[src/rtl/int_vec_pkg.sv]
// Shared types and helpers for the vectored interrupt controller.
// Build option INT_NEST_EN (see int_vec_ctrl) does not affect this package.
package int_vec_pkg;

  typedef enum logic [1:0] {
    StIdle,
    StArm,
    StTake
  } state_e;

  // Bit width needed to hold values 0..n-1, never less than 1.
  function automatic int unsigned clog2(input int unsigned n);
    int unsigned r;
    r = 1;
    for (int unsigned i = 1; i < 31; i++) begin
      if ((32'd1 << i) < n) r = i + 1;
    end
    return r;
  endfunction

  function automatic int vec_of(input int base, input int stride, input int idx);
    return base + idx * stride;
  endfunction

endpackage

[src/rtl/int_vec_ctrl_if.sv]
// Request/strobe inputs and status outputs of int_vec_ctrl, bundled as one interface.
// slave = the controller, master = the control unit side.
interface int_vec_ctrl_if #(
  parameter int unsigned NCH        = 4,
  parameter int unsigned VEC_W      = 8,
  parameter int unsigned NEST_DEPTH = 2
) ();
  import int_vec_pkg::*;

  localparam int unsigned IW = clog2(NCH);
  localparam int unsigned LW = clog2(NCH + 1);
  localparam int unsigned DW = clog2(NEST_DEPTH + 1);

  logic [NCH-1:0]   PULSE;
  logic             INS_END;
  logic             EI;
  logic             DI;
  logic             IRET;
  logic             ACK;
  logic             MASK_WE;
  logic [NCH-1:0]   MASK_D;
  logic             INT;
  logic [VEC_W-1:0] VEC;
  logic [IW-1:0]    IID;
  logic             IEN;
  logic [NCH-1:0]   PEND;
  logic [LW-1:0]    LEVEL;
  logic [DW-1:0]    DEPTH;
  logic             ERR;

  modport slave (
    input  PULSE, INS_END, EI, DI, IRET, ACK, MASK_WE, MASK_D,
    output INT, VEC, IID, IEN, PEND, LEVEL, DEPTH, ERR
  );

  modport master (
    output PULSE, INS_END, EI, DI, IRET, ACK, MASK_WE, MASK_D,
    input  INT, VEC, IID, IEN, PEND, LEVEL, DEPTH, ERR
  );

endinterface

[src/rtl/int_sync_edge.sv]
// Two-flop synchroniser plus rising-edge detector for one raw request line.
// edge_o is a one-cycle pulse, high the cycle after the second sync flop rises.
module int_sync_edge (
  input  logic clk_i,
  input  logic rst_i,
  input  logic async_i,
  output logic edge_o
);

  logic s1_q, s1_d;
  logic s2_q, s2_d;
  logic prev_q, prev_d;

  always_comb begin
    s1_d   = async_i;
    s2_d   = s1_q;
    prev_d = s2_q;
  end

  always_ff @(posedge clk_i or posedge rst_i) begin
    if (rst_i) begin
      s1_q   <= 1'b0;
      s2_q   <= 1'b0;
      prev_q <= 1'b0;
    end else begin
      s1_q   <= s1_d;
      s2_q   <= s2_d;
      prev_q <= prev_d;
    end
  end

  assign edge_o = s2_q & ~prev_q;

endmodule

[src/rtl/int_vec_ctrl.sv]
// Prioritised, maskable, vectored interrupt controller with a priority-level stack.
// Define INT_NEST_EN to allow NEST_DEPTH nested handlers; otherwise one level only.
module int_vec_ctrl #(
  parameter int unsigned      NCH        = 4,
  parameter int unsigned      VEC_W      = 8,
  parameter logic [VEC_W-1:0] VEC_BASE   = 8'h80,
  parameter int unsigned      VEC_STRIDE = 4,
  parameter int unsigned      NEST_DEPTH = 2
) (
  input logic            T3,
  input logic            CLR,
  int_vec_ctrl_if.slave  bus
);
  import int_vec_pkg::*;

  localparam int unsigned IW = clog2(NCH);
  localparam int unsigned LW = clog2(NCH + 1);
  localparam int unsigned DW = clog2(NEST_DEPTH + 1);
`ifdef INT_NEST_EN
  localparam int unsigned NestEff = NEST_DEPTH;
`else
  localparam int unsigned NestEff = 1;
`endif
  // Sized to cover every DEPTH code so indexing never goes out of range.
  localparam int unsigned StackN = 1 << DW;

  state_e           state_q, state_d;
  logic [NCH-1:0]   pend_q, pend_d;
  logic [NCH-1:0]   mask_q, mask_d;
  logic [IW-1:0]    iid_q, iid_d;
  logic [VEC_W-1:0] vec_q, vec_d;
  logic [LW-1:0]    level_q, level_d;
  logic [DW-1:0]    depth_q, depth_d;
  logic             ien_q, ien_d;
  logic             err_q, err_d;
  logic [LW-1:0]    stack_q [StackN];
  logic [LW-1:0]    stack_d [StackN];

  logic [NCH-1:0]   edge_det;
  logic [NCH-1:0]   elig;
  logic [IW-1:0]    winner;
  logic             take_ok;
  logic             take;

  for (genvar g = 0; g < NCH; g++) begin : g_sync
    int_sync_edge u_sync (
      .clk_i  (T3),
      .rst_i  (CLR),
      .async_i(bus.PULSE[g]),
      .edge_o (edge_det[g])
    );
  end

  // Only channels strictly more urgent than the level in service may interrupt.
  always_comb begin
    elig   = '0;
    winner = '0;
    for (int i = 0; i < int'(NCH); i++) begin
      elig[i] = pend_q[i] & ~mask_q[i] & (LW'(i) < level_q);
    end
    for (int i = int'(NCH) - 1; i >= 0; i--) begin
      if (elig[i]) winner = IW'(i);
    end
  end

  assign take_ok = ien_q & (depth_q < DW'(NestEff));

  always_comb begin
    state_d = state_q;
    iid_d   = iid_q;
    vec_d   = vec_q;
    take    = 1'b0;
    unique case (state_q)
      StIdle: begin
        if (take_ok && (elig != '0)) state_d = StArm;
      end
      StArm: begin
        if (!take_ok || (elig == '0)) begin
          state_d = StIdle;
        end else if (bus.INS_END) begin
          state_d = StTake;
          iid_d   = winner;
          vec_d   = VEC_W'(vec_of(int'(VEC_BASE), int'(VEC_STRIDE), int'(winner)));
        end
      end
      StTake: begin
        if (bus.ACK) begin
          state_d = StIdle;
          take    = 1'b1;
        end
      end
      default: state_d = StIdle;
    endcase
  end

  always_comb begin
    // A new edge wins over the clear of the same channel.
    pend_d  = (pend_q & ~(take ? (NCH'(1) << iid_q) : '0)) | edge_det;
    mask_d  = bus.MASK_WE ? bus.MASK_D : mask_q;
    ien_d   = ien_q;
    err_d   = err_q;
    level_d = level_q;
    depth_d = depth_q;
    stack_d = stack_q;

    if (take) begin
      ien_d = 1'b0;
    end else if (bus.DI) begin
      ien_d = 1'b0;
    end else if (bus.EI) begin
      ien_d = 1'b1;
    end else if (bus.IRET && (depth_q != '0)) begin
      ien_d = 1'b1;
    end

    if (take) begin
      stack_d[depth_q] = level_q;
      level_d          = LW'(iid_q);
      depth_d          = depth_q + 1'b1;
    end else if (bus.IRET) begin
      if (depth_q != '0) begin
        level_d = stack_q[depth_q - 1'b1];
        depth_d = depth_q - 1'b1;
      end else begin
        err_d = 1'b1;
      end
    end
  end

  always_ff @(posedge T3 or posedge CLR) begin
    if (CLR) begin
      state_q <= StIdle;
      pend_q  <= '0;
      mask_q  <= '0;
      iid_q   <= '0;
      vec_q   <= VEC_BASE;
      level_q <= LW'(NCH);
      depth_q <= '0;
      ien_q   <= 1'b0;
      err_q   <= 1'b0;
      stack_q <= '{default: '0};
    end else begin
      state_q <= state_d;
      pend_q  <= pend_d;
      mask_q  <= mask_d;
      iid_q   <= iid_d;
      vec_q   <= vec_d;
      level_q <= level_d;
      depth_q <= depth_d;
      ien_q   <= ien_d;
      err_q   <= err_d;
      stack_q <= stack_d;
    end
  end

  assign bus.INT   = (state_q == StTake);
  assign bus.VEC   = vec_q;
  assign bus.IID   = iid_q;
  assign bus.IEN   = ien_q;
  assign bus.PEND  = pend_q;
  assign bus.LEVEL = level_q;
  assign bus.DEPTH = depth_q;
  assign bus.ERR   = err_q;

endmodule

[src/flat_wrapper.sv]
// flat-port wrapper written by rule: the top's interface ports become plain ports
module int_vec_ctrl_flat import int_vec_pkg::*;
#(
  parameter int unsigned      NCH        = 4,
  parameter int unsigned      VEC_W      = 8,
  parameter logic [VEC_W-1:0] VEC_BASE   = 8'h80,
  parameter int unsigned      VEC_STRIDE = 4,
  parameter int unsigned      NEST_DEPTH = 2
)
  (T3, CLR, bus_PULSE, bus_INS_END, bus_EI, bus_DI, bus_IRET, bus_ACK, bus_MASK_WE, bus_MASK_D, bus_INT, bus_VEC, bus_IID, bus_IEN, bus_PEND, bus_LEVEL, bus_DEPTH, bus_ERR);
  int_vec_ctrl_if #(.NCH(NCH), .VEC_W(VEC_W), .NEST_DEPTH(NEST_DEPTH)) bus_i ();
  input logic T3;
  input logic CLR;
  input wire logic [$bits(bus_i.PULSE)-1:0] bus_PULSE;
  input wire logic [$bits(bus_i.INS_END)-1:0] bus_INS_END;
  input wire logic [$bits(bus_i.EI)-1:0] bus_EI;
  input wire logic [$bits(bus_i.DI)-1:0] bus_DI;
  input wire logic [$bits(bus_i.IRET)-1:0] bus_IRET;
  input wire logic [$bits(bus_i.ACK)-1:0] bus_ACK;
  input wire logic [$bits(bus_i.MASK_WE)-1:0] bus_MASK_WE;
  input wire logic [$bits(bus_i.MASK_D)-1:0] bus_MASK_D;
  output wire logic [$bits(bus_i.INT)-1:0] bus_INT;
  output wire logic [$bits(bus_i.VEC)-1:0] bus_VEC;
  output wire logic [$bits(bus_i.IID)-1:0] bus_IID;
  output wire logic [$bits(bus_i.IEN)-1:0] bus_IEN;
  output wire logic [$bits(bus_i.PEND)-1:0] bus_PEND;
  output wire logic [$bits(bus_i.LEVEL)-1:0] bus_LEVEL;
  output wire logic [$bits(bus_i.DEPTH)-1:0] bus_DEPTH;
  output wire logic [$bits(bus_i.ERR)-1:0] bus_ERR;
  assign bus_i.PULSE = bus_PULSE;
  assign bus_i.INS_END = bus_INS_END;
  assign bus_i.EI = bus_EI;
  assign bus_i.DI = bus_DI;
  assign bus_i.IRET = bus_IRET;
  assign bus_i.ACK = bus_ACK;
  assign bus_i.MASK_WE = bus_MASK_WE;
  assign bus_i.MASK_D = bus_MASK_D;
  assign bus_INT = bus_i.INT;
  assign bus_VEC = bus_i.VEC;
  assign bus_IID = bus_i.IID;
  assign bus_IEN = bus_i.IEN;
  assign bus_PEND = bus_i.PEND;
  assign bus_LEVEL = bus_i.LEVEL;
  assign bus_DEPTH = bus_i.DEPTH;
  assign bus_ERR = bus_i.ERR;
  int_vec_ctrl #(.NCH(NCH), .VEC_W(VEC_W), .VEC_BASE(VEC_BASE), .VEC_STRIDE(VEC_STRIDE), .NEST_DEPTH(NEST_DEPTH)) u_core (.T3(T3), .CLR(CLR), .bus(bus_i));
endmodule
[config.mk]
export PLATFORM = ihp-sg13g2
export DESIGN_NAME = int_vec_ctrl_flat
export DESIGN_NICKNAME = d
export VERILOG_FILES = /design/src/rtl/int_vec_pkg.sv /design/src/rtl/int_vec_ctrl_if.sv /design/src/rtl/int_sync_edge.sv /design/src/rtl/int_vec_ctrl.sv /design/src/flat_wrapper.sv
export SDC_FILE = /design/constraint.sdc
export NUM_CORES = 1
export LEC_CHECK = 0
export ABC_CLOCK_PERIOD_IN_PS = 2000
export BUFFER_PORTS_ARGS = -buffer_cell sg13g2_buf_2
export CORE_UTILIZATION = 50
export DETAILED_ROUTE_END_ITERATION = 10
export PLACE_DENSITY = 0.81
export SLEW_MARGIN = 40
export SYNTH_ARGS = -nofsm -noshare
export SYNTH_HDL_FRONTEND = slang
export SYNTH_HIERARCHICAL = 1
export SYNTH_SLANG_ARGS = --single-unit
[constraint.sdc]
create_clock -name T3 -period 2 [get_ports T3]
set_input_delay 0.4 -clock T3 [delete_from_list [all_inputs] [get_ports T3]]
set_output_delay 0.4 -clock T3 [all_outputs]
set_load 0.02 [all_outputs]
# Word level (Yosys, flattened, before mapping)
# Cells that the tools add are included.
classes:
  addsub: 3
  multipliers: 0
  div_mod_pow: 0
  n_lt_le_gt_ge: 8
  eq_ne: 5
  shifts: 1
  muxes: 28
  bitwise_logic: 29
  n_reduce_logical: 16
op_table:
  columns: ["operator", "count"]
  rows:
  - ["2-to-1 mux 2 bit", 11]
  - ["2-to-1 mux 3 bit", 6]
  - ["AND 1 bit", 13]
  - ["bitwise mux 12 bit", 1]
  - ["NOT 1 bit", 11]
  - ["AND reduction 3 bit", 3]
  - ["adder 8 x 4 -> 8 bit (first input constant)", 1]
  - ["nonzero test 4 bit", 2]
  - ["binary-select mux 3 bit (select 2 bit)", 1]
  - ["demux 3 bit (select 2 bit)", 1]
  - [">= comparator 3 bit (second input constant)", 2]
  - ["< comparator 1 x 3 -> 1 bit (first input constant)", 2]
  - ["< comparator 2 x 3 -> 1 bit (first input constant)", 2]
  - ["2-to-1 mux 1 bit", 6]
  - ["NOT 2 -> 3 bit", 2]
  - ["case mux 2 bit (3 select lines)", 1]
  - ["nonzero test 2 bit", 3]
  - ["AND 4 bit", 1]
  - ["logical NOT 4 bit", 1]
  - ["2-to-1 mux 4 bit", 1]
  - ["NOT 4 bit", 1]
  - ["OR 4 bit", 1]
  - ["<< shifter 1 x 2 -> 4 bit (first input constant)", 1]
  - ["logical AND 1 bit", 3]
  - ["other kinds (13)", 13]
word_totals:
  reg_bits: 51
  latchBits: 0
  ram_bits: 0
  romBits: 0
  in_bits: 16
  out_inout_bits: 22
  elab_cells: 115
  memories: 0

# Logic depth before layout (Yosys ltp)
# Gate-level depths: netlist of the first run.
logic_depth:
  depth_word: 8
  ltp_mapped: 5
  mapped_depth_nobuf: 4

# Hierarchy
# The synthesis of the first run kept the hierarchy.
modules_own_cells:
  columns: ["mod", "instances", "cells_each", "area_each_um2", "seq_area_each_um2"]
  rows:
  - ["int_vec_ctrl", 1, 140, 2574.4, 1371.7]
  - ["int_sync_edge", 4, 5, 165.1, 147.0]

# Least setup slack after synthesis of the first run
# Ideal clock, no wire load.
synth_timing:
  path_kind: "input port to flip-flop"
  startpoint: "input bus_ACK"
  endpoint: "register u_core/stack_q[7] (netlist name)"
  setup_time_ns: 0.123
  t_arrival_ns: 0.880
  t_required_ns: 1.877
  slack_ns: 0.997
  path_stages: 4
  n_path_buf: 1
  path_cell_list: "nand3b_1 > buf_4 > nor3_2 > mux2_1"
synth_via:
  elab_chain_len: 2
synth_lines:
  columns: ["item", "line_no", "text"]
  rows:
  - ["start: declaration", "flat_wrapper.sv:19", "input wire logic [$bits(bus_i.ACK)-1:0] bus_ACK;"]
  - ["2-to-1 mux 1 bit", "int_vec_ctrl.sv:87", "if (bus.ACK) begin"]
  - ["2-to-1 mux 1 bit", "int_vec_ctrl.sv:73", "unique case (state_q)"]
  - ["end signal: assignment", "int_vec_ctrl.sv:152", "stack_q <= stack_d;"]
  - ["end: declaration", "int_vec_ctrl.sv:36", "logic [LW-1:0] stack_q [StackN];"]
# Every way passes these cells.
# A chain may end at the register's enable or synchronous reset.

# Final worst setup path of the first run
layout_timing:
  startpoint: "register u_core.state_q[0]"
  endpoint: "register u_core/stack_q[6] (netlist name)"
layout_via:
  elab_chain_len: 2
layout_lines:
  columns: ["item", "line_no", "text"]
  rows:
  - ["start: declaration", "int_vec_ctrl.sv:27", "state_e state_q, state_d;"]
  - ["start signal: assignment", "int_vec_ctrl.sv:132", "state_q <= StIdle;"]
  - ["start signal: assignment", "int_vec_ctrl.sv:143", "state_q <= state_d;"]
  - ["equality test 2 bit", "int_vec_ctrl.sv:73", null]
  - ["2-to-1 mux 1 bit", "int_vec_ctrl.sv:73", null]
# Every way passes these cells.

==> out/results.md, run 1 <==
• outcome: finished clean
• number of hold buffers added after CTS: 0
• share of final-layout standard cells stronger than drive strength 1: 27.0%
• post-synthesis to final-layout area growth: 11.3%
• die span in x: 115 um
• root buffer cell: buf_4
• synthesized-area fraction occupied by ao, oa, aoi and oai cells: 8.52%
• unrepaired setup endpoints after global routing: no
• cells taking the most area after synthesis: dfrbpq_1 (61%), mux2_1 (6.7%), nor2b_2 (3.5%), a21oi_1 (2.2%), nand2b_1 (2.2%)
• TritonCTS clock tree: built
• crit path launch type: register
• class of the tightest hold or removal check: register to register
• number of max-fanout violations in the final report: 0
• most frequently used flop master after synthesis: dfrbpq_1
• depth of the most critical reg-to-reg path: 4
• final sum of negative setup slack: 0 ns
• count of buffers added by post-CTS timing repair for setup: 0
• worst clock skew: 0.00422 ns
• type of element capturing the critical path: register
• Floorplan Core Area: 6060 um^2
• number of distinct standard cells referenced by the synthesized netlist: 34
• final net count: 218
• setup slack of the critical path after layout: 0.880 ns
• GR Layer Usage Metal2: 15.9%
• total design power: 1570 uW
• Highest Clock Rate: 0.893 GHz
• relative slew slack: 89.8%
• max-slew violation total from the final report: 0
• count of max-cap constraint violations: 0
• count of buffering cells on the critical path with inverters included: 1
• post-cts repair resize count: 0
• Post-Synthesis Cells: 160
• ratio of routed vias to standard cells: 6.40
• gate family responsible for the most delay along the worst path: simple AND/OR/NAND/NOR gates
• number of buffers inserted during clock tree synthesis: 9
• largest fanout on the critical path: 5
• Reg2Reg Setup Slack: 0.88 ns
• GR peak layer: Metal2
• period utilization: 56.0%
• endpoints failing setup: 0
• most numerous cell in the Yosys netlist: dfrbpq_1
• Critical path destination: u_core/stack_q[6]
• clock sink total: 40
• Cell Chain, Critical Path: nand3b_1, buf_1, nor3_2, mux2_1
• combinational family with the most area after synthesis: simple AND/OR/NAND/NOR gates
• most used standard cells in the synthesized netlist: dfrbpq_1 (40), inv_1 (12), mux2_1 (12), nor2_1 (10), nor2b_2 (9)
• vias in the first global route: 1336
• clock transition at the register clock pins on the worst setup and hold paths after CTS: 0.04 ns
• total via count in the routed design: 1280
• total die area: 13300 um^2
• top cell type by total area after synthesis: dfrbpq_1
• first-pass detailed-route iteration total: 4
• first-pass GRT wire length: 8670 um
• residual DRC count: 0
• number of routed nets with antenna violations: 0
• Metal2 WL: 2930 um
• transition time of the tightest slew-check pin: 0.256 ns
• sequential fraction of the synthesis area: 60.6%
• Max stage delay cell, worst path: nand3b_1
• xor-xnor portion of the synthesized cell area: 0.449%
• Worst R2R End: u_core/stack_q[6]
• count of synthesis-stage warnings from yosys: 8
• Stages on worst setup path: 4
• maximum cell stage delay along the critical path: 0.23 ns
• Final Critical Period: 1.12 ns
• number of antenna violations at the first check in global routing: 0
• routed wire length: 5400 um
• hold violation total from the final report: 0
• count of boundary I/O pins: 38
• P_leak: 0.173 uW
• synthesized area divided by synthesized cell count: 20.2 um^2
• worst-skew pair later-pin latency: 0.23 ns
• fraction of synthesized area in multiplexers: 6.73%
• critical path data required time: 2.11 ns
• PD cells: 436 nW/um^2
• die outline height: 115 um
• peak supply drop: 2.03 mV
• effective utilization at floorplan: 53.4%
• GRT Metal3 Usage: 8.70%
• count of state elements after synthesis: 40
• pin count of the biggest net entering global routing: 9
• global placement routability congestion: 0.528
• antenna diode count: 0
• arrival time at the worst endpoint: 1.23 ns
• First DRT Iteration DRCs: 118
• launching point of the worst reg2reg path: u_core/state_q[0]
• maximum root-to-sink buffer count: 2
• average wire length per cell after detail routing: 27.0 um
• Tapcell Cnt: 0
• CTS H-tree depth: 3
• mapped cell area: 3240 um^2
• number of input and output port buffers inserted: 31
• area share of the largest cell type after synthesis: 60.6%
• Metal4 Use GR: 0.385%
• Metal3 routed wirelength: 2270 um
• GRT Overall Usage: 5.99%
• crit path kind: register to register
• dpl ws: 0.652 ns
• Site Rows: 20
• total congestion overflow: 0
• first element of the critical path: u_core/state_q[0]
• Simple-Gate Fraction of Synth Area: 17.3%
• detailed-routed wire length on Metal4: 203 um
• HPWL Detailed: 4270 um
[cell families (layout without fill, tap and decap cells)]
family                    Yosys count  in the layout
AOI/OAI and AO/OA                  26             26
xor gates and xnor gates            1              1
buffers and inverters              23             59
DFF                                40             40
muxes                              12             12
other                               2              6
and+or+nand+nor                    56             56
[registers in the layout, indices dropped and copies added (netlist names)]
| register | cells |
|---|---|
| u_core/g_sync.u_sync/prev_q | 4 |
| u_core/bus.ERR | 1 |
| u_core/bus.LEVEL | 3 |
| u_core/g_sync.u_sync/s1_q | 4 |
| u_core/bus.PEND | 4 |
| u_core/mask_q | 4 |
| u_core/bus.IEN | 1 |
| u_core/stack_q | 9 |
| u_core/g_sync.u_sync/prev_d | 4 |
| u_core/bus.DEPTH | 2 |
| u_core/bus.IID | 2 |
| u_core/state_q | 2 |
[stage by stage]
stage                     instance area, um^2  hold slack (ns)  instances  utilization (%)
after floorplan                          3260            0.184        164                -
after global placement                   3470            0.185        191             57.2
after detailed placement                 3470            0.186        191             57.2
after CTS                                3600            0.199        200             59.4
after global routing                     3600            0.202        200             59.4
final                                    3600            0.198        200             59.4
[layout by cell type, fill, tap and decap left out, types with 3 or more instances in the layout]
cell      count
inv_1        12
a21o_1        4
a21oi_1       8
buf_2        31
a22oi_1       5
nand3_1       4
dfrbpq_1     40
buf_1         7
nand2b_1      8
buf_4         9
nor2b_1       3
nand2_1       7
o21ai_1       6
nor2_1       10
tielo         5
nor2b_2       9
mux2_1       12
[metal layers]
metal,vias to the layer above,part of all wire (%)
Metal1,642,-
Metal4,0,3.8
Metal3,35,42
Metal5,-,0
Metal2,603,54
[power breakdown]
group	switching (uW)	total, uW	internal (uW)
combinational	83.5	137	53.2
clock	172	336	165
sequential	10.7	1100	1090
[layout make-up]
type | instances | area, um^2
fillers | 318 | 2460
flip-flops and latches | 40 | 1960
multi-input cells | 95 | 1070
repair buffers | 38 | 332
clock buffers | 9 | 131
inverters | 12 | 65.3
tie cells | 6 | 43.5
[worst min path at each step]
stage | start | endpoint | slack, ns | cells past startpoint
after floorplan | u_core/g_sync[0].u_sync/s1_q | u_core/g_sync[0].u_sync/prev_d | 0.18 | 0
after global placement | u_core/g_sync[0].u_sync/s1_q | u_core/g_sync[0].u_sync/prev_d | 0.19 | 0
after detailed placement | u_core/g_sync[2].u_sync/s1_q | u_core/g_sync[2].u_sync/prev_d | 0.19 | 0
after CTS | u_core/g_sync[1].u_sync/s1_q | u_core/g_sync[1].u_sync/prev_d | 0.20 | 0
after global routing | u_core/g_sync[3].u_sync/s1_q | u_core/g_sync[3].u_sync/prev_d | 0.20 | 0
final | u_core/g_sync[1].u_sync/s1_q | u_core/g_sync[1].u_sync/prev_d | 0.20 | 0
(Power assumes the default switching activity.)
==> run 2, diff against run 1 <==
--- a/config.mk
+++ b/config.mk
@@ -5,11 +5,11 @@
 export SDC_FILE = /design/constraint.sdc
 export NUM_CORES = 1
 export LEC_CHECK = 0
-export ABC_CLOCK_PERIOD_IN_PS = 2000
+export ABC_CLOCK_PERIOD_IN_PS = 1000
 export BUFFER_PORTS_ARGS = -buffer_cell sg13g2_buf_2
-export CORE_UTILIZATION = 50
+export CORE_UTILIZATION = 49
 export DETAILED_ROUTE_END_ITERATION = 10
-export PLACE_DENSITY = 0.81
+export PLACE_DENSITY = 0.82
 export SLEW_MARGIN = 40
 export SYNTH_ARGS = -nofsm -noshare
 export SYNTH_HDL_FRONTEND = slang
==> constraint.sdc (replaced) <==
create_clock -name T3 -period 1 [get_ports T3]
set_input_delay 0.2 -clock T3 [delete_from_list [all_inputs] [get_ports T3]]
set_output_delay 0.2 -clock T3 [all_outputs]
set_load 0.02 [all_outputs]
==> run 2 against run 1 <==
Via count shrank 4.8%; core utilization down 2.4 points; power increased by 98%; sequential power is 100% higher; clock power is 93% higher; sequential share of layout area down 0.66 points; clock-buffer cell count is the same; critical path type unchanged; largest cell class unchanged.
==> out/results.md, run 2 (synthesis results as in run 1) <==
• outcome: finished clean
• number of max-fanout violations in the final report: 0, unchanged
• GRT Overall Usage: 5.61%, -0.38 points
• maximum root-to-sink buffer count: 2, unchanged
• total via count in the routed design: 1219, -4.8%
• average wire length per cell after detail routing: 25.3 um, -6.2%
• first-pass GRT wire length: 8140 um, -6.1%
• number of routed nets with antenna violations: 0, unchanged
• count of max-cap constraint violations: 0, unchanged
• routed wire length: 5170 um, -4.4%
• count of boundary I/O pins: 38, unchanged
• Metal2 WL: 2720 um, -7.1%
• die outline height: 116 um, +0.71%
• number of input and output port buffers inserted: 31, unchanged
• ratio of routed vias to standard cells: 5.98, -6.6%
• vias in the first global route: 1273, -4.7%
• transition time of the tightest slew-check pin: 0.281 ns, +0.0252 ns
• cell depth of the worst min-delay path: 1, +1
• number of hold buffers added after CTS: 0, unchanged
• HPWL Detailed: 4130 um, -3.3%
• worst clock skew: 0.00539 ns, +0.00117 ns
• antenna diode count: 0, unchanged
• final net count: 222, +1.8%
• PD cells: 853 nW/um^2, +96%
• final std cells w/o fill: 204, +2.0%
• Final Critical Period: 0.927 ns, -0.193 ns
• count of fill cells added during filler insertion: 351, +10%
• post-cts repair resize count: 0, unchanged
• class of the tightest hold or removal check: input port to register
• worst-skew pair later-pin latency: 0.22 ns, about the same
• Site Rows: 21, +5.0%
• final sum of negative setup slack: 0 ns, unchanged
• count of buffers added by post-CTS timing repair for setup: 0, unchanged
• Metal3 routed wirelength: 2260 um, -0.53%
• arrival time at the worst endpoint: 1.02 ns, -0.21 ns
• number of antenna violations at the first check in global routing: 0, unchanged
• Highest Clock Rate: 1.08 GHz, +21%
• most common library cell in the layout ignoring fill and taps: dfrbpq_1
• pin count of the biggest net entering global routing: 9, unchanged
• number of buffers inserted during clock tree synthesis: 9, unchanged
• clock transition at the register clock pins on the worst setup and hold paths after CTS: 0.04 ns, about the same
• first-pass detailed-route iteration total: 4, unchanged
• root buffer cell: buf_4
• global placement routability congestion: 0.502, -4.9%
• total die area: 13500 um^2, +1.4%
• max FFs per register: 9, unchanged
• crit path kind: register to register
• largest fanout on the critical path: 8, +3
• post-placement cell count: 195, +2.1%
• crit path launch type: register
• post-synthesis to final-layout area growth: 12.8%
• unrepaired setup endpoints after global routing: no
• critical path data required time: 1.09 ns, -1.02 ns
• type of element capturing the critical path: register
• Floorplan Core Area: 6400 um^2, +5.6%
• commonest cells after routing, fill and taps aside: dfrbpq_1 (38), buf_2 (32), inv_1 (12), mux2_1 (12), nor2_1 (10)
• endpoints failing setup: 0, unchanged
• CTS H-tree depth: 3, unchanged
• total design power: 3110 uW, +98%
• peak supply drop: 5.39 mV, +170%
• top sig layer: Metal5
• max-slew violation total from the final report: 0, unchanged
• hold violation total from the final report: 0, unchanged
• share of final-layout standard cells stronger than drive strength 1: 28.4%, +1.4 points
• TritonCTS clock tree: built
• effective utilization at floorplan: 50.5%, -2.8 points
• register name with the most flops: u_core/stack_q
• First DRT Iteration DRCs: 91, -23%
• P_leak: 0.189 uW, +9.1%
• period utilization: 92.7%, +37 points
• total congestion overflow: 0, unchanged
• die span in x: 116 um, +0.71%
• Tapcell Cnt: 0, unchanged
• clock sink total: 40, unchanged
• detailed-routed wire length on Metal4: 152 um, -25%
• relative slew slack: 88.8%, -1.0 points
• residual DRC count: 0, unchanged
• depth of the most critical reg-to-reg path: 5, +1
[run 2: cell types whose count changed in the layout (fill, tap and decap cells not counted)]
cell,before,now
buf_1,7,9
buf_2,31,32
buf_8,0,1
dfrbpq_1,40,38
dfrbpq_2,0,2
[run 2: worst max-delay path: stages, from the launching register on]
cell and delay, ns:
dfrbpq_2 0.23, buf_1 0.13, mux2_1 0.17, a22oi_1 0.10, nand2b_1 0.09, a22oi_1 0.07
[run 2: final timing paths]
kind                                                        to  slack, ns                    startpoint
worst min register to register  u_core/g_sync[0].u_sync/prev_d       0.19  u_core/g_sync[0].u_sync/s1_q
worst max register to register             u_core/bus.LEVEL[0]       0.07           u_core/bus.DEPTH[1]
worst max-delay path                       u_core/bus.LEVEL[0]       0.07           u_core/bus.DEPTH[1]
min in group asynchronous       u_core/g_sync[3].u_sync/prev_q       0.26                           CLR
worst min-delay path              u_core/g_sync[1].u_sync/s1_q       0.07                  bus_PULSE[1]
max in group asynchronous                    u_core/bus.IID[0]       0.41                           CLR
[run 2: final cells by class]
type,count,area (um^2),area share (%)
flip-flops and latches,40,1960,53.8
multi-input cells,95,1070,29.3
repair buffers,42,379,10.4
clock buffers,9,131,3.58
inverters,12,65.3,1.79
tie cells,6,43.5,1.19
[run 2: per-stage QoR]
| step | util (%) | hold WS (ns) | area, um^2 | setup slack, ns |
|---|---|---|---|---|
| 2_1_floorplan | - | 0.184 | 3260 | 0.0603 |
| 3_3_place_gp | 54.9 | 0.185 | 3520 | 0.0193 |
| 3_5_place_dp | 54.9 | 0.184 | 3520 | 0.0254 |
| 4_1_cts | 57.0 | 0.0522 | 3650 | 0.0222 |
| 5_1_grt | 57.0 | 0.0337 | 3650 | 0.0136 |
| 6_report | 57.0 | 0.0664 | 3650 | 0.0728 |
[run 2: per-layer routing]
metal	vias up	GRT usage (%)
Metal4	4	0
Metal3	26	8.79
Metal2	545	14.4
Metal1	644	-
Metal5	-	0
[run 2: report_power, final]
group          internal, uW  switching [uW]
logic                   107             144
clock network           329             319
registers              2180            37.2
==> run 3, diff against run 2 <==
--- a/config.mk
+++ b/config.mk
@@ -13,5 +13,4 @@
 export SLEW_MARGIN = 40
 export SYNTH_ARGS = -nofsm -noshare
 export SYNTH_HDL_FRONTEND = slang
-export SYNTH_HIERARCHICAL = 1
 export SYNTH_SLANG_ARGS = --single-unit
==> run 3 against run 2 <==
Final area up 2.3%; clock-buffer cell count unchanged; clock power up 1%; worst setup slack worse by 0.012 ns; critical path type unchanged; hold slack worse by 0.0054 ns; sequential share of layout area down 1.2 points; largest power group unchanged; synthesized area up 0.56%.
==> out/results.md, run 3 <==
• average wire length per cell after detail routing: 25.6 um, +1.2%
• total die area: 13600 um^2, +0.39%
• type of element capturing the critical path: register
• PD cells: 1070 nW/um^2, +25%
• outcome: finished clean
• number of antenna violations at the first check in global routing: 0, unchanged
• Area after DPL: 3570 um^2, +1.4%
• count of max-cap constraint violations: 0, unchanged
• max-slew violation total from the final report: 0, unchanged
• most used standard cells in the synthesized netlist: dfrbpq_1 (40), o21ai_1 (14), mux2_1 (13), inv_1 (11), nor2_1 (9)
• count of boundary I/O pins: 38, unchanged
• count of fill cells added during filler insertion: 349, -0.57%
• Max stage delay cell, worst path: dfrbpq_2
• maximum cell stage delay along the critical path: 0.22 ns, about the same
• hold path startpoint: bus_PULSE[0]
• most numerous cell in the Yosys netlist: dfrbpq_1
• die span in x: 116 um, +0.19%
• relative slew slack: 90.3%, +1.5 points
• final net count: 230, +3.6%
• transition time of the tightest slew-check pin: 0.243 ns, -0.0380 ns
• Post-Synthesis Cells: 159, -0.63%
• most frequently used flop master after synthesis: dfrbpq_1
• post-placement cell count: 202, +3.6%
• top cell type by total area after synthesis: dfrbpq_1
• arrival time at the worst endpoint: 1.05 ns, +0.03 ns
• Worst R2R End: u_core.bus.IID[0]
• register name with the most flops: u_core.stack_q
• endpoints failing setup: 0, unchanged
• cell depth of the worst min-delay path: 1, unchanged
• worst clock skew: 0.00513 ns, -0.000260 ns
• max FFs per register: 9, unchanged
• total via count in the routed design: 1232, +1.1%
• smallest hold slack: 0.0610 ns, -0.00539 ns
• first-pass GRT wire length: 8760 um, +7.7%
• Flop pwr share: 63.3%, -7.8 points
• ratio of routed vias to standard cells: 5.81, -2.7%
• setup slack of the critical path after layout: 0.0612 ns, -0.0116 ns
• root buffer cell: buf_4
• P_leak: 0.189 uW, about the same
• number of max-fanout violations in the final report: 0, unchanged
• first-pass detailed-route iteration total: 4, unchanged
• Final Critical Period: 0.939 ns, +0.0116 ns
• count of state elements after synthesis: 40, unchanged
• commonest cells after routing, fill and taps aside: dfrbpq_1 (37), buf_2 (36), o21ai_1 (14)
• residual DRC count: 0, unchanged
• combinational fraction of design power: 20.3%, +12 points
• mapped cell area: 3250 um^2, +0.56%
• synthesized area divided by synthesized cell count: 20.5 um^2, +1.2%
• Site Rows: 21, unchanged
• internal power of the cells: 3090 uW, +18%
• number of routed nets with antenna violations: 0, unchanged
• clock transition at the register clock pins on the worst setup and hold paths after CTS: 0.04 ns, about the same
• cells taking the most area after synthesis: dfrbpq_1 (60%), mux2_1 (7.3%), o21ai_1 (3.9%), buf_16 (2.8%), nand2b_1 (2.2%)
• final std cells w/o fill: 212, +3.9%
• global placement routability congestion: 0.494, -1.7%
• crit path launch type: register
• crit path kind: register to register
• die outline height: 116 um, +0.19%
• maximum root-to-sink buffer count: 2, unchanged
• peak supply drop: 6.35 mV, +18%
• critical path data required time: 1.11 ns, +0.02 ns
• share of final-layout standard cells stronger than drive strength 1: 28.8%, +0.34 points
• antenna diode count: 0, unchanged
• CTS H-tree depth: 3, unchanged
• class of the tightest hold or removal check: input port to register
• TritonCTS clock tree: built
• total net switching power: 904 uW, +81%
• switching share of total power: 22.6%, +6.5 points
• routed wire length: 5440 um, +5.2%
• number of buffers inserted during clock tree synthesis: 9, unchanged
• number of hold buffers added after CTS: 0, unchanged
• HPWL Detailed: 4320 um, +4.7%
• Reg2Reg Setup Slack: 0.06 ns, about the same
• Floorplan Core Area: 6440 um^2, +0.60%
• total design power: 4000 uW, +28%
• number of input and output port buffers inserted: 31, unchanged
• terminating pin of the worst hold path: u_core.g_sync[0].u_sync.s1_q
• pin count of the biggest net entering global routing: 9, unchanged
• hold violation total from the final report: 0, unchanged
• depth of the most critical reg-to-reg path: 5, unchanged
• worst-skew pair later-pin latency: 0.23 ns, about the same
• period utilization: 93.9%, +1.2 points
• sequential fraction of the synthesis area: 60.2%, -0.34 points
• post-synthesis to final-layout area growth: 14.8%
• total congestion overflow: 0, unchanged
• clock sink total: 40, unchanged
• Highest Clock Rate: 1.07 GHz, -1.2%
• number of distinct standard cells referenced by the synthesized netlist: 32, -5.9%
• area share of the largest cell type after synthesis: 60.2%, -0.34 points
• Tapcell Cnt: 0, unchanged
• most common library cell in the layout ignoring fill and taps: dfrbpq_1
• vias in the first global route: 1327, +4.2%
• Non-Filler Cell Area, Final: 3730 um^2, +2.3%
• GRT Overall Usage: 5.96%, +0.35 points
• proportion of power drawn by the clock network: 16.4%, -4.4 points
• count of synthesis-stage warnings from yosys: 1, -7
• largest fanout on the critical path: 7, -1
• dpl ws: 0.0130 ns, -0.0124 ns
• launching point of the worst reg2reg path: u_core.bus.DEPTH[1]
• First DRT Iteration DRCs: 84, -7.7%
• Cell Chain, Critical Path: nor2_2, nand4_1, buf_2, and2_1, or3_1
• effective utilization at floorplan: 50.5%, about the same
run 3: cell count changes in the layout (fill, tap and decap cells not counted), sizes merged, moves of 2 or more:
cell   before  now
a21o        4    0
buf        51   61
nor2b      12    7
nand2       7    5
o21ai       6   14
and2        2    4
run 3: how the worst max path moves through the flow:
stage	start	endpoint	slack (ns)
CTS	u_core.state_q[0]	bus_INT	0.005
global route	u_core.state_q[0]	bus_INT	-0.005
global placement	u_core.bus.DEPTH[1]	u_core.bus.LEVEL[0]	0.01
detailed placement	u_core.bus.DEPTH[1]	u_core.bus.LEVEL[0]	0.01
finish	u_core.bus.DEPTH[1]	u_core.bus.IID[0]	0.06
floorplan	u_core.bus.DEPTH[0]	u_core.bus.IID[0]	0.05
run 3: through the flow:
stage | utilization (%) | setup TNS [ns]
2_1_floorplan | - | 0
3_3_place_gp | 55.4 | 0
3_5_place_dp | 55.4 | 0
4_1_cts | 57.3 | 0
5_1_grt | 58.0 | -0.00930
6_report | 58.0 | 0
run 3: logic make-up after synthesis:
group / count (synthesis) / share of synthesized area (%)
AO/OA/AOI/OAI: 30 / 9.20
XOR/XNOR: 1 / 0.446
buffers and inverters: 23 / 7.42
flip-flops: 40 / 60.2
multiplexers: 13 / 7.25
other: 2 / 0.446
AND/OR/NAND/NOR: 50 / 15.0
run 3: critical path: cells and delay by family, from the launching register on:
family	cells	cell delay [ns]
flip-flops	1	0.22
AND/OR/NAND/NOR	4	0.49
buffers and inverters	1	0.12
run 3: what timing repair did:
action	in CTS	in global routing
hold endpoints to repair	0	0
resized for setup	1	7
endpoints found under the setup margin	3	12
pin swaps	0	3
setup buffers	0	2
run 3: layout make-up:
| cell class | instances | area [um^2] | share of cell area, % |
|---|---|---|---|
| Inverter | 11 | 61.7 | 1.65 |
| Tie cell | 6 | 43.5 | 1.17 |
| Timing Repair Buffer | 52 | 492 | 13.2 |
| Clock buffer | 9 | 131 | 3.50 |
| Multi-Input combinational cell | 94 | 1040 | 27.9 |
| Sequential cell | 40 | 1970 | 52.6 |
run 3: routing by layer:
metal | vias up | GRT usage, % | wire length, um
Metal3 | 15 | 9.04 | 2260
Metal5 | - | 0 | 0
Metal2 | 552 | 15.7 | 3110
Metal4 | 0 | 0 | 64
Metal1 | 665 | - | -
run 3: power groups by stage:
stage / logic (uW) / clock network, uW / registers (uW)
2_1_floorplan: 624 / 0 / 2550
3_3_place_gp: 779 / 0 / 2540
3_5_place_dp: 798 / 0 / 2550
4_1_cts: 804 / 672 / 2520
5_1_grt: 902 / 729 / 2550
6_report: 812 / 656 / 2530
